==> config.mk <==
export PLATFORM = ihp-sg13g2
export DESIGN_NAME = rptr_handler_lvl_flat
export DESIGN_NICKNAME = d
export VERILOG_FILES = /design/src/rtl/rptr_handler_lvl_if.sv /design/src/rtl/rptr_handler_lvl.sv /design/src/flat_wrapper.sv
export SDC_FILE = /design/constraint.sdc
export NUM_CORES = 1
export LEC_CHECK = 0
export ABC_AREA = 1
export BUFFER_PORTS_ARGS = -buffer_cell sg13g2_buf_2
export CELL_PAD_IN_SITES_DETAIL_PLACEMENT = 0
export CELL_PAD_IN_SITES_GLOBAL_PLACEMENT = 1
export CORE_MARGIN = 20
export CORE_UTILIZATION = 40
export CTS_BUF_LIST = sg13g2_buf_4
export DETAILED_ROUTE_END_ITERATION = 7
export GPL_TIMING_DRIVEN = 0
export PLACE_DENSITY = 0.82
export SETUP_SLACK_MARGIN = 0.02
export SLEW_MARGIN = 10
export SYNTH_ARGS = -nofsm -noshare
export SYNTH_HDL_FRONTEND = slang
export SYNTH_SLANG_ARGS = --single-unit
==> constraint.sdc <==
create_clock -name r_clk -period 1.8 [get_ports r_clk]
set_input_delay 0.45 -clock r_clk [delete_from_list [all_inputs] [get_ports r_clk]]
set_output_delay 0.45 -clock r_clk [all_outputs]
set_load 0.01 [all_outputs]
==> src/rtl/rptr_handler_lvl_if.sv <==
// Read-side bus of the async-FIFO read pointer handler.
// master: consumer side (drives r_en and the synchronised write pointer).
// slave:  the pointer handler itself.
interface rptr_handler_lvl_if #(
    parameter int ADDR_WIDTH = 4
);
    logic                  r_en;
    logic [ADDR_WIDTH:0]   g_wptr_sync;
    logic [ADDR_WIDTH-1:0] r_addr;
    logic                  r_ren;
    logic [ADDR_WIDTH:0]   b_rptr;
    logic [ADDR_WIDTH:0]   g_rptr;
    logic                  empty;
    logic                  almost_empty;
    logic [ADDR_WIDTH:0]   rd_fill;
    logic                  underflow;

    modport master (
        output r_en, g_wptr_sync,
        input  r_addr, r_ren, b_rptr, g_rptr, empty, almost_empty, rd_fill, underflow
    );

    modport slave (
        input  r_en, g_wptr_sync,
        output r_addr, r_ren, b_rptr, g_rptr, empty, almost_empty, rd_fill, underflow
    );
endinterface

==> src/rtl/rptr_handler_lvl.sv <==
// Read-side pointer handler for an asynchronous FIFO (read clock domain).
// Keeps binary/Gray read pointers and registers empty, almost_empty and the
// fill level seen from the read side. Flags are computed from the next-state
// pointer so that reading the last word raises empty on the very next edge.
// Optional sticky underflow flag: define RPTR_UNDERFLOW_EN to enable it;
// otherwise underflow is tied low and no register is built.
module rptr_handler_lvl #(
    parameter int ADDR_WIDTH = 4,
    parameter int AE_THRESH  = 2
) (
    input logic               r_clk,
    input logic               r_rst,
    rptr_handler_lvl_if.slave bus
);
    localparam int PW = ADDR_WIDTH + 1;
    localparam logic [PW-1:0] AE_LIM = PW'(AE_THRESH);

    function automatic logic [PW-1:0] bin2gray(input logic [PW-1:0] b);
        return b ^ (b >> 1);
    endfunction

    // Each binary bit is the XOR of all Gray bits from the MSB down to it.
    function automatic logic [PW-1:0] gray2bin(input logic [PW-1:0] g);
        logic [PW-1:0] b;
        b[PW-1] = g[PW-1];
        for (int i = PW - 2; i >= 0; i--) begin
            b[i] = b[i+1] ^ g[i];
        end
        return b;
    endfunction

    logic [PW-1:0] b_rptr_q, b_rptr_d;
    logic [PW-1:0] g_rptr_q, g_rptr_d;
    logic [PW-1:0] fill_q, fill_d;
    logic          empty_q, empty_d;
    logic          ae_q, ae_d;
    logic [PW-1:0] wptr_bin;
    logic          r_ren;

    // A read is accepted only when the FIFO is not empty.
    assign r_ren = bus.r_en & ~empty_q;

    // Next-state pointers and flags, all derived from the post-read pointer.
    always_comb begin
        b_rptr_d = b_rptr_q + {{ADDR_WIDTH{1'b0}}, r_ren};
        g_rptr_d = bin2gray(b_rptr_d);
        wptr_bin = gray2bin(bus.g_wptr_sync);
        fill_d   = wptr_bin - b_rptr_d;
        empty_d  = (g_rptr_d == bus.g_wptr_sync);
        ae_d     = (fill_d <= AE_LIM);
    end

    // Pointer and flag registers; reset leaves the FIFO looking empty.
    always_ff @(posedge r_clk or posedge r_rst) begin
        if (r_rst) begin
            b_rptr_q <= '0;
            g_rptr_q <= '0;
            fill_q   <= '0;
            empty_q  <= 1'b1;
            ae_q     <= 1'b1;
        end else begin
            b_rptr_q <= b_rptr_d;
            g_rptr_q <= g_rptr_d;
            fill_q   <= fill_d;
            empty_q  <= empty_d;
            ae_q     <= ae_d;
        end
    end

`ifdef RPTR_UNDERFLOW_EN
    logic underflow_q, underflow_d;

    assign underflow_d = underflow_q | (bus.r_en & empty_q);

    // Sticky record of any read attempted while empty; cleared only by reset.
    always_ff @(posedge r_clk or posedge r_rst) begin
        if (r_rst) begin
            underflow_q <= 1'b0;
        end else begin
            underflow_q <= underflow_d;
        end
    end

    assign bus.underflow = underflow_q;
`else
    assign bus.underflow = 1'b0;
`endif

    assign bus.r_ren        = r_ren;
    assign bus.r_addr       = b_rptr_q[ADDR_WIDTH-1:0];
    assign bus.b_rptr       = b_rptr_q;
    assign bus.g_rptr       = g_rptr_q;
    assign bus.empty        = empty_q;
    assign bus.almost_empty = ae_q;
    assign bus.rd_fill      = fill_q;
endmodule

==> src/flat_wrapper.sv <==
// flat-port wrapper written by rule: the top's interface ports become plain ports
module rptr_handler_lvl_flat 
#(
    parameter int ADDR_WIDTH = 4,
    parameter int AE_THRESH  = 2
)
  (r_clk, r_rst, bus_r_en, bus_g_wptr_sync, bus_r_addr, bus_r_ren, bus_b_rptr, bus_g_rptr, bus_empty, bus_almost_empty, bus_rd_fill, bus_underflow);
  rptr_handler_lvl_if #(.ADDR_WIDTH(ADDR_WIDTH)) bus_i ();
  input logic r_clk;
  input logic r_rst;
  input wire logic [$bits(bus_i.r_en)-1:0] bus_r_en;
  input wire logic [$bits(bus_i.g_wptr_sync)-1:0] bus_g_wptr_sync;
  output wire logic [$bits(bus_i.r_addr)-1:0] bus_r_addr;
  output wire logic [$bits(bus_i.r_ren)-1:0] bus_r_ren;
  output wire logic [$bits(bus_i.b_rptr)-1:0] bus_b_rptr;
  output wire logic [$bits(bus_i.g_rptr)-1:0] bus_g_rptr;
  output wire logic [$bits(bus_i.empty)-1:0] bus_empty;
  output wire logic [$bits(bus_i.almost_empty)-1:0] bus_almost_empty;
  output wire logic [$bits(bus_i.rd_fill)-1:0] bus_rd_fill;
  output wire logic [$bits(bus_i.underflow)-1:0] bus_underflow;
  assign bus_i.r_en = bus_r_en;
  assign bus_i.g_wptr_sync = bus_g_wptr_sync;
  assign bus_r_addr = bus_i.r_addr;
  assign bus_r_ren = bus_i.r_ren;
  assign bus_b_rptr = bus_i.b_rptr;
  assign bus_g_rptr = bus_i.g_rptr;
  assign bus_empty = bus_i.empty;
  assign bus_almost_empty = bus_i.almost_empty;
  assign bus_rd_fill = bus_i.rd_fill;
  assign bus_underflow = bus_i.underflow;
  rptr_handler_lvl #(.ADDR_WIDTH(ADDR_WIDTH), .AE_THRESH(AE_THRESH)) u_core (.r_clk(r_clk), .r_rst(r_rst), .bus(bus_i));
endmodule
# == After elaboration in Yosys (flattened, before gate mapping) ==
# Cells that the tools add are included.
# classes
n_addsub,2
n_lt_le_gt_ge,1
n_eq_ne,1
bitwise_logic,7
# ops
op,count
adder 5 x 1 -> 5 bit,1
equality test 5 bit,1
"less-or-equal comparator 5 x 2 -> 1 bit, second input constant",1
subtractor 5 bit,1
bitwise XOR 5 x 4 -> 5 bit,1
bitwise XOR 1 bit,4
bitwise AND 1 bit,1
NOT 1 bit,1
# totals
regBits,17
input_bits,8
out_inout_bits,23
wordCells,16

# == Longest topological paths before layout ==
# Gate-level depths: netlist of the first run.
# depth
word_depth,6
depth_mapped,18
ltp_nobuf,18

# == Least setup slack after synthesis of the first run ==
# OpenSTA, ideal clock, no wires.
# synth_path
kind,input to register
startpoint,in bus_r_en
endpoint,reg u_core.ae_q (netlist: u_core.bus.almost_empty)
setup_time_ns,0.118
arrival_time_ns,1.379
setup_slack_ns,0.302
cell_stages,15
path_cell_list,nand2_2 inv_2 nand2_2 xnor2_1 inv_2 xnor2_1 nand2_2 nand2_2 nand2_1 nand2_2 nand2_1 nand2_1 nand2_1 nand2_2 nand2_2
# synth_between
elab_chain_len,4
# synth_rtl
item,line_no,rtl
"start, declared",flat_wrapper.sv:11,input wire logic [$bits(bus_i.r_en)-1:0] bus_r_en;
bitwise AND 1 bit,rptr_handler_lvl.sv:41,assign r_ren = bus.r_en & ~empty_q;
via bus_r_ren,flat_wrapper.sv:14,output wire logic [$bits(bus_i.r_ren)-1:0] bus_r_ren;
adder 5 x 1 -> 5 bit,rptr_handler_lvl.sv:45,"b_rptr_d = b_rptr_q + {{ADDR_WIDTH{1'b0}}, r_ren};"
via u_core.b_rptr_d[1],rptr_handler_lvl.sv:32,"logic [PW-1:0] b_rptr_q, b_rptr_d;"
subtractor 5 bit,rptr_handler_lvl.sv:48,fill_d = wptr_bin - b_rptr_d;
less-or-equal comparator 5 x 2 -> 1 bit,rptr_handler_lvl.sv:50,ae_d = (fill_d <= AE_LIM);
"end signal, assigned",rptr_handler_lvl.sv:60,ae_q <= 1'b1;
"end signal, assigned",rptr_handler_lvl.sv:66,ae_q <= ae_d;
"end, declared",rptr_handler_lvl.sv:36,"logic ae_q, ae_d;"
# The timed path passes the listed nets, and every way through them passes these cells.

# == Worst setup path in the final report of the first run ==
# layout_path
startpoint,in bus_g_wptr_sync[4]
endpoint,reg u_core.ae_q (netlist: u_core.bus.almost_empty)
# layout_between
elab_chain_len,6
# layout_rtl
item,line_no,rtl
"start, declared",flat_wrapper.sv:12,input wire logic [$bits(bus_i.g_wptr_sync)-1:0] bus_g_wptr_sync;
bitwise XOR 1 bit (4 in a row),rptr_handler_lvl.sv:27,b[i] = b[i+1] ^ g[i];
subtractor 5 bit *,rptr_handler_lvl.sv:48,
less-or-equal comparator 5 x 2 -> 1 bit *,rptr_handler_lvl.sv:50,
# Every way passes the cells marked *; elsewhere a longest branch is shown, timed or not.

==> run summary, run 1 <==
run status -> finished, final reports clean
total CTS buffers -> 5
CP arrival -> 1.57 ns
Metal4 routed wirelength -> 0 um
crit path time final -> 1.50 ns
H-tree levels -> 2
largest net degree at the start of global routing -> 9
Placement Cell Area -> 0.00187 sq mm
fmax -> 665 MHz
Setup Viol. Count Final -> 0
Layout area overhead -> 22.0%
Hold Worst Slack -> 0.358 ns
worst hold stages -> 1
Hold Crit Class -> reg -> reg
diode count -> 0
register area share after synthesis -> 49.1%
pwr/cell area -> 932 mW/mm^2
routed wire length on Metal3 -> 1090 um
Max VDD drop -> 4.06 mV
CP Launch Type -> primary input
share of cells above drive strength 1 -> 39.9%
DIE AREA -> 0.0106 sq mm
relative slew slack -> 91.3%
Setup Fix Bufs, Post-CTS -> 0
crit-path max FO -> 3
Metal2 WL -> 1480 um
Die X -> 103 um
max-slew violation count -> 0
final global-route overflow total -> 0
CP Launch Point -> bus_g_wptr_sync[4]
Synth top area share -> 49.1%
CTS clk-pin slew, worst paths -> 0.03 ns
Initial DRT Pass Iterations -> 2
Worst Setup Slack, final -> 0.297 ns
area leader, netlist -> dfrbpq_1
CTS tree -> built
CP max stage delay -> 0.16 ns
fin crit share -> 83.5%
Critical Path Sink -> u_core.bus.almost_empty
Inst Count DP -> 133
worst-skew pair later-pin latency -> 0.17 ns
Design Power -> 1.81 mW
clk buf depth -> 2
Post-DP HPWL -> 2190 um
CP dominant cell by count -> nand2_2
Initial Util -> 44.7%
Avg Cell Area, Syn -> 15.6 sq um
Hold Buf Count CTS -> 0
RSZ-0062 raised after global routing -> false
CP max-delay cell -> nand3_1
Setup WS pre-CTS -> 0.0985 ns
Hold Fails Final Rpt -> 0
CP Capture Type -> register
Slew @ Worst Pin -> 0.218 ns
first-pass GRT wire length -> 4280 um
DR WL/cell -> 18.7 um
CTS Sinks -> 16
I/O Pins -> 31
final wirelength -> 2580 um
Rows -> 15
Max Clock Skew -> 0.000794 ns
initial antenna violation count -> 0
warnings from Yosys -> 1
Post-Synthesis Net Count -> 110
# port buffers -> 29
GPL Wtd Cong -> 0.511
number of synthesized register bits -> 16
non-filler instance count after layout -> 138
Crit path required time -> 1.86 ns
Final Core Density -> 54.6%
Crit Path Category -> in -> reg
Syn Inst Count -> 102
GRT Total Usage -> 3.77%
crit path cell chain -> buf_2 > inv_4 > nand2_2 > nand2_2 > nand2_2 > nand3_1 > nand3_1 > nand3_1 > nand2_2 > nand2_2 > nand2_1 > nand2_2 > nand2_1 > nand3_1 > nand2_2 > nand2_2
post-cts resize count -> 0
R2R depth -> 15
r2r endpoint -> u_core.bus.almost_empty
Post-DRT Antenna Nets -> 0
Synth area leaders -> dfrbpq_1 49%, xnor2_1 12%, nand2_2 10%, nand2_1 5.5%, inv_1 5.1%
Well Taps -> 0
Core Region -> 0.00357 sq mm
vias per cell -> 4.61
Root Driver -> buf_4
Final Instance Area -> 0.00195 sq mm
Vias -> 636
final-layout fill cell count -> 215
drt drc -> 0
Total Nets Final -> 148
vias in the first global route -> 691
Die H -> 103 um
static leakage -> 111 nW
synthesized area -> 0.00159 sq mm
max-capacitance violation count -> 0
count of different cell masters after synthesis -> 17
max-fanout violation count -> 0
DRT iter0 DRCs -> 22
setup_tns -> 0 ns
worst r2r src -> u_core.bus.empty
Reg2Reg Setup Slack -> 0.44 ns
-- final cells by class --
type                       count  area (sq um)  area share [%]
multi-input combinational     60           646            33.2
tie                            1          7.26           0.373
clock buffer                   5          72.6            3.73
timing repair buffer          31           278            14.3
inverter                      19           114            5.88
sequential                    16           784            40.3
buffer                         6          43.5            2.24
-- power breakdown --
part           total, mW  internal [mW]  switching, mW
Clock              0.172          0.101         0.0709
Combinational      0.851          0.390          0.461
Sequential         0.790          0.744         0.0461
-- cell families (layout without fill, tap and decap cells) --
logic type             after synthesis  count (layout)  synth area share, %
AO/OA/AOI/OAI                        2               2                 1.14
XOR/XNOR                            17              17                 15.5
buffers and inverters               25              61                 9.90
flip-flops                          16              16                 49.1
other                                1               1                0.455
AND/OR/NAND/NOR                     41              41                 23.9
-- layout by cell type (no fill, tap or decap) --
cell type	count
o21ai_1	1
inv_2	3
nand3_1	7
buf_1	8
nand2_2	15
buf_2	29
nand2b_1	3
tielo	1
nor2b_1	1
nor2_2	2
xnor2_1	13
a21oi_1	1
inv_4	1
nand2_1	12
buf_4	5
inv_1	15
dfrbpq_1	16
nor3_1	1
xor2_1	4
-- per-layer routing --
metal / GRT usage [%] / up-vias / part of all wire [%]
Metal4: 0 / 0 / 0
Metal3: 5.39 / 0 / 42
Metal5: 0 / - / 0
Metal2: 10.4 / 259 / 58
Metal1: - / 377 / -
-- sequential cells by signal, indices dropped and copies added (netlist names) --
name and count:
u_core.bus.almost_empty 1, u_core.bus.b_rptr 5, u_core.bus.empty 1, u_core.bus.g_rptr 4, u_core.bus.rd_fill 5
-- worst max-delay path: cells and delay by family --
family,cells,cell delay (ns)
simple gates,14,1.02
buf+inv,2,0.11
-- synthesized netlist by cell type --
library cell	n
a21oi_1	1
buf_1	6
dfrbpq_1	16
inv_1	15
inv_2	3
inv_4	1
nand2_1	12
nand2_2	15
nand2b_1	3
nand3_1	7
nor2_2	2
nor2b_1	1
nor3_1	1
o21ai_1	1
tielo	1
xnor2_1	13
xor2_1	4
-- worst min-delay path by stage --
stage,slack (ns),to,from
floorplan,0.35,u_core.bus.g_rptr[3],u_core.bus.b_rptr[4]
global placement,0.34,u_core.bus.g_rptr[3],u_core.bus.b_rptr[4]
detailed placement,0.35,u_core.bus.g_rptr[3],u_core.bus.b_rptr[4]
CTS,0.36,u_core.bus.g_rptr[3],u_core.bus.b_rptr[4]
global route,0.40,u_core.bus.g_rptr[3],u_core.bus.b_rptr[4]
finish,0.36,u_core.bus.g_rptr[3],u_core.bus.b_rptr[4]
Note: power is estimated with default switching activity, not from simulation.
==> inputs of run 2 (changes only) <==
--- a/config.mk
+++ b/config.mk
@@ -5,16 +5,17 @@
 export SDC_FILE = /design/constraint.sdc
 export NUM_CORES = 1
 export LEC_CHECK = 0
-export ABC_AREA = 1
+export ABC_AREA = 0
 export BUFFER_PORTS_ARGS = -buffer_cell sg13g2_buf_2
 export CELL_PAD_IN_SITES_DETAIL_PLACEMENT = 0
 export CELL_PAD_IN_SITES_GLOBAL_PLACEMENT = 1
+export CORE_ASPECT_RATIO = 0.8
 export CORE_MARGIN = 20
-export CORE_UTILIZATION = 40
+export CORE_UTILIZATION = 39
 export CTS_BUF_LIST = sg13g2_buf_4
 export DETAILED_ROUTE_END_ITERATION = 7
 export GPL_TIMING_DRIVEN = 0
-export PLACE_DENSITY = 0.82
+export PLACE_DENSITY = 0.79
 export SETUP_SLACK_MARGIN = 0.02
 export SLEW_MARGIN = 10
 export SYNTH_ARGS = -nofsm -noshare
==> constraint.sdc (replaced) <==
create_clock -name r_clk -period 1.2 [get_ports r_clk]
set_input_delay 0.3 -clock r_clk [delete_from_list [all_inputs] [get_ports r_clk]]
set_output_delay 0.3 -clock r_clk [all_outputs]
set_load 0.01 [all_outputs]
==> run 2 against run 1 <==
The run now ends with setup timing unresolved. Hold slack better by 0.0011 ns. Count of clock-buffer cells in the layout unchanged. Critical path type is now reg -> reg. Design area up 44%. Final cell count up 41%. Synthesized area up 29%. Via count up 65%. Register-to-register slack worse by 0.82 ns. Critical path depth down 5. Clock skew up 0.0021 ns. First-iteration DRC count rose to 3.3 times the previous value.
==> run summary, run 2 <==
most frequent cells in the layout -> 29 x buf_2, 28 x buf_1, 24 x xnor2_1 (was 29 x buf_2, 16 x dfrbpq_1, 15 x nand2_2, 15 x inv_1, 13 x xnor2_1)
Root Driver -> buf_4 (unchanged)
clk buf depth -> 2 (unchanged)
Setup WS pre-CTS -> -0.882 ns (was 0.0985 ns)
largest net degree at the start of global routing -> 9 (unchanged)
DRT iter0 DRCs -> 72 (was 22)
CTS Sinks -> 16 (unchanged)
first-pass GRT wire length -> 6910 um (was 4280 um)
r2r endpoint -> u_core.bus.rd_fill[4] (was u_core.bus.almost_empty)
diode count -> 0 (unchanged)
worst r2r src -> u_core.bus.b_rptr[0] (was u_core.bus.empty)
DR WL/cell -> 22.5 um (was 18.7 um)
CTS tree -> built (unchanged)
Max Clock Skew -> 0.00291 ns (was 0.000794 ns)
crit path cell chain -> buf_8 > nand4_1 > xnor2_1 > buf_2 > nand2_2 > a221oi_1 > buf_4 > buf_8 > mux2_1 > nand3_1 > xnor2_1 (was buf_2 > inv_4 > nand2_2 > nand2_2 > nand2_2 > nand3_1 > nand3_1 > nand3_1 > nand2_2 > nand2_2 > nand2_1 > nand2_2 > nand2_1 > nand3_1 > nand2_2 > nand2_2)
Storage cell area -> 789 sq um (was 784 sq um)
fmax -> 634 MHz
crit path time final -> 1.58 ns
number of synthesized register bits -> 16 (unchanged)
GRT Total Usage -> 4.91% (was 3.77%)
Layout area overhead -> 36.1% (was 22.0%)
Vias -> 1051 (was 636)
violated checks -> setup timing
Post-DRT Antenna Nets -> 0 (unchanged)
final wirelength -> 4390 um (was 2580 um)
Max VDD drop -> 21.6 mV (was 4.06 mV)
ys flop type -> dfrbpq_1 (unchanged)
hold worst-path end -> u_core.bus.empty (was u_core.bus.g_rptr[3])
GPL Wtd Cong -> 0.453 (was 0.511)
crit-path max FO -> 6 (was 3)
R2R depth -> 11 (was 15)
Die H -> 105 um (was 103 um)
Synth top area share -> 38.2% (was 49.1%)
fin crit share -> 131%
Design Power -> 3.85 mW (was 1.81 mW)
warnings from Yosys -> 1 (unchanged)
commonest non-fill, non-tap cell in the layout -> buf_2 (unchanged)
CTS clk-pin slew, worst paths -> 0.03 ns (about the same)
Well Taps -> 0 (unchanged)
Post-Synthesis Net Count -> 142 (was 110)
Initial Util -> 42.1% (was 44.7%)
setup_tns -> -1.46 ns (was 0 ns)
Hold Buf Count CTS -> 0 (unchanged)
CP max-delay cell -> dfrbpq_2 (was nand3_1)
Reg2Reg Setup Slack -> -0.38 ns (was 0.44 ns)
max-slew violation count -> 0 (unchanged)
DIE AREA -> 0.0127 sq mm (was 0.0106 sq mm)
max-capacitance violation count -> 0 (unchanged)
CP arrival -> 1.62 ns (was 1.57 ns)
I/O Pins -> 31 (unchanged)
CP Capture Type -> register (unchanged)
min-delay src -> bus_g_wptr_sync[2] (was u_core.bus.b_rptr[4])
Setup Viol. Count Final -> 7 (was 0)
vias in the first global route -> 1055 (was 691)
Crit path required time -> 1.25 ns (was 1.86 ns)
register area share after synthesis -> 38.2% (was 49.1%)
relative slew slack -> 89.2% (was 91.3%)
final global-route overflow total -> 0 (unchanged)
count of different cell masters after synthesis -> 27 (was 17)
Slew @ Worst Pin -> 0.271 ns (was 0.218 ns)
worst hold stages -> 3 (was 1)
Hold Fails Final Rpt -> 0 (unchanged)
Crit Path Category -> reg -> reg (was in -> reg)
vias per cell -> 5.39 (was 4.61)
Die X -> 121 um (was 103 um)
CP max stage delay -> 0.19 ns (was 0.16 ns)
Rows -> 16 (was 15)
final-layout fill cell count -> 279 (was 215)
# port buffers -> 25 (was 29)
static leakage -> 149 nW (was 111 nW)
Post-synth top cells -> 24 x xnor2_1, 16 x dfrbpq_1, 12 x inv_1 (was 16 x dfrbpq_1, 15 x inv_1, 15 x nand2_2)
Syn Inst Count -> 134 (was 102)
synthesized area -> 0.00205 sq mm (was 0.00159 sq mm)
Avg Cell Area, Syn -> 15.3 sq um (was 15.6 sq um)
share of cells above drive strength 1 -> 29.2% (was 39.9%)
most frequent cell after synthesis -> xnor2_1 (was dfrbpq_1)
Hold Crit Class -> in -> reg (was reg -> reg)
H-tree levels -> 2 (unchanged)
worst-skew pair later-pin latency -> 0.18 ns (was 0.17 ns)
Total Nets Final -> 205 (was 148)
initial antenna violation count -> 0 (unchanged)
total CTS buffers -> 5 (unchanged)
Worst Setup Slack, final -> -0.376 ns (was 0.297 ns)
Synth area leaders -> dfrbpq_1 38%, xnor2_1 17%, nor3_1 4.0%, o21ai_1 4.0%, xor2_1 3.5% (was dfrbpq_1 49%, xnor2_1 12%, nand2_2 10%, nand2_1 5.5%, inv_1 5.1%)
RSZ-0062 raised after global routing -> true (was false)
area leader, netlist -> dfrbpq_1 (unchanged)
drt drc -> 0 (unchanged)
CP Launch Type -> register (was primary input)
area taken by multi-input logic gates -> 0.00105 sq mm (was 646 sq um)
max-fanout violation count -> 0 (unchanged)
pwr/cell area -> 1380 mW/mm^2 (was 932 mW/mm^2)
Core Region -> 0.00488 sq mm (was 0.00357 sq mm)
Initial DRT Pass Iterations -> 4 (was 2)
run status -> complete, but fails checks (was finished, final reports clean)
Post-DP HPWL -> 3130 um (was 2190 um)
-- run 2: layer usage --
layer | up-vias | GRT usage, % | wire length [um]
Metal5 | - | 0 | 0
Metal4 | 0 | 0.413 | 99
Metal3 | 24 | 7.70 | 1850
Metal2 | 454 | 12.1 | 2440
Metal1 | 573 | - | -
-- run 2: kinds of logic after synthesis --
group / after synthesis / synth area share, %
xor+xnor: 29 / 20.5
other cells: 1 / 0.354
mux: 3 / 2.65
simple gates: 42 / 18.5
buf+inv: 26 / 11.1
flops: 16 / 38.2
compound gates: 17 / 8.66
-- run 2: worst max-delay path by stage --
stage	start	to	slack, ns	cells after the start
after global placement	bus_r_en	u_core.bus.rd_fill[4]	-0.71	10
after detailed placement	bus_r_en	u_core.bus.rd_fill[4]	-0.88	11
final	u_core.bus.b_rptr[0]	u_core.bus.rd_fill[4]	-0.38	11
after floorplan	bus_r_en	u_core.bus.rd_fill[4]	-0.42	9
after CTS	u_core.bus.b_rptr[0]	u_core.bus.rd_fill[4]	-0.40	11
after global routing	u_core.bus.b_rptr[0]	u_core.bus.almost_empty	-0.54	12
-- run 2: power by group --
group	total (mW)	internal (mW)	switching, mW
logic	2.36	1.30	1.06
clock network	0.270	0.152	0.118
registers	1.22	1.13	0.0872
total	3.85	2.58	1.26
-- run 2: area by class of cell --
class,count,share of cell area (%)
Sequential cell,16,28.3
Buffer,11,5.07
Multi-Input combinational cell,91,37.5
Tie cell,1,0.260
Clock buffer,5,2.60
Timing Repair Buffer,57,22.9
Inverter,14,3.38
-- run 2: stage by stage --
stage	cell area (sq um)	cells	hold slack, ns	util [%]
6_report	2790	195	0.359	57.3
5_1_grt	2790	195	0.374	57.3
4_1_cts	2690	193	0.357	55.1
3_5_place_dp	2350	167	0.402	48.1
3_3_place_gp	2290	159	0.388	46.9
2_1_floorplan	2060	134	0.380	-
-- run 2: what timing repair did --
action	4_1_cts	5_1_grt
setup buffers	25	4
pin swaps	12	8
hold endpoints to repair	0	0
gates resized for setup	22	7
setup endpoints to repair	8	9
-- run 2: critical path: cells and delay by family (launching register included) --
kind / cells / cell delay, ns
compound gates: 1 / 0.15
xor+xnor: 2 / 0.28
buf+inv: 4 / 0.42
flops: 1 / 0.19
mux: 1 / 0.15
simple gates: 3 / 0.25
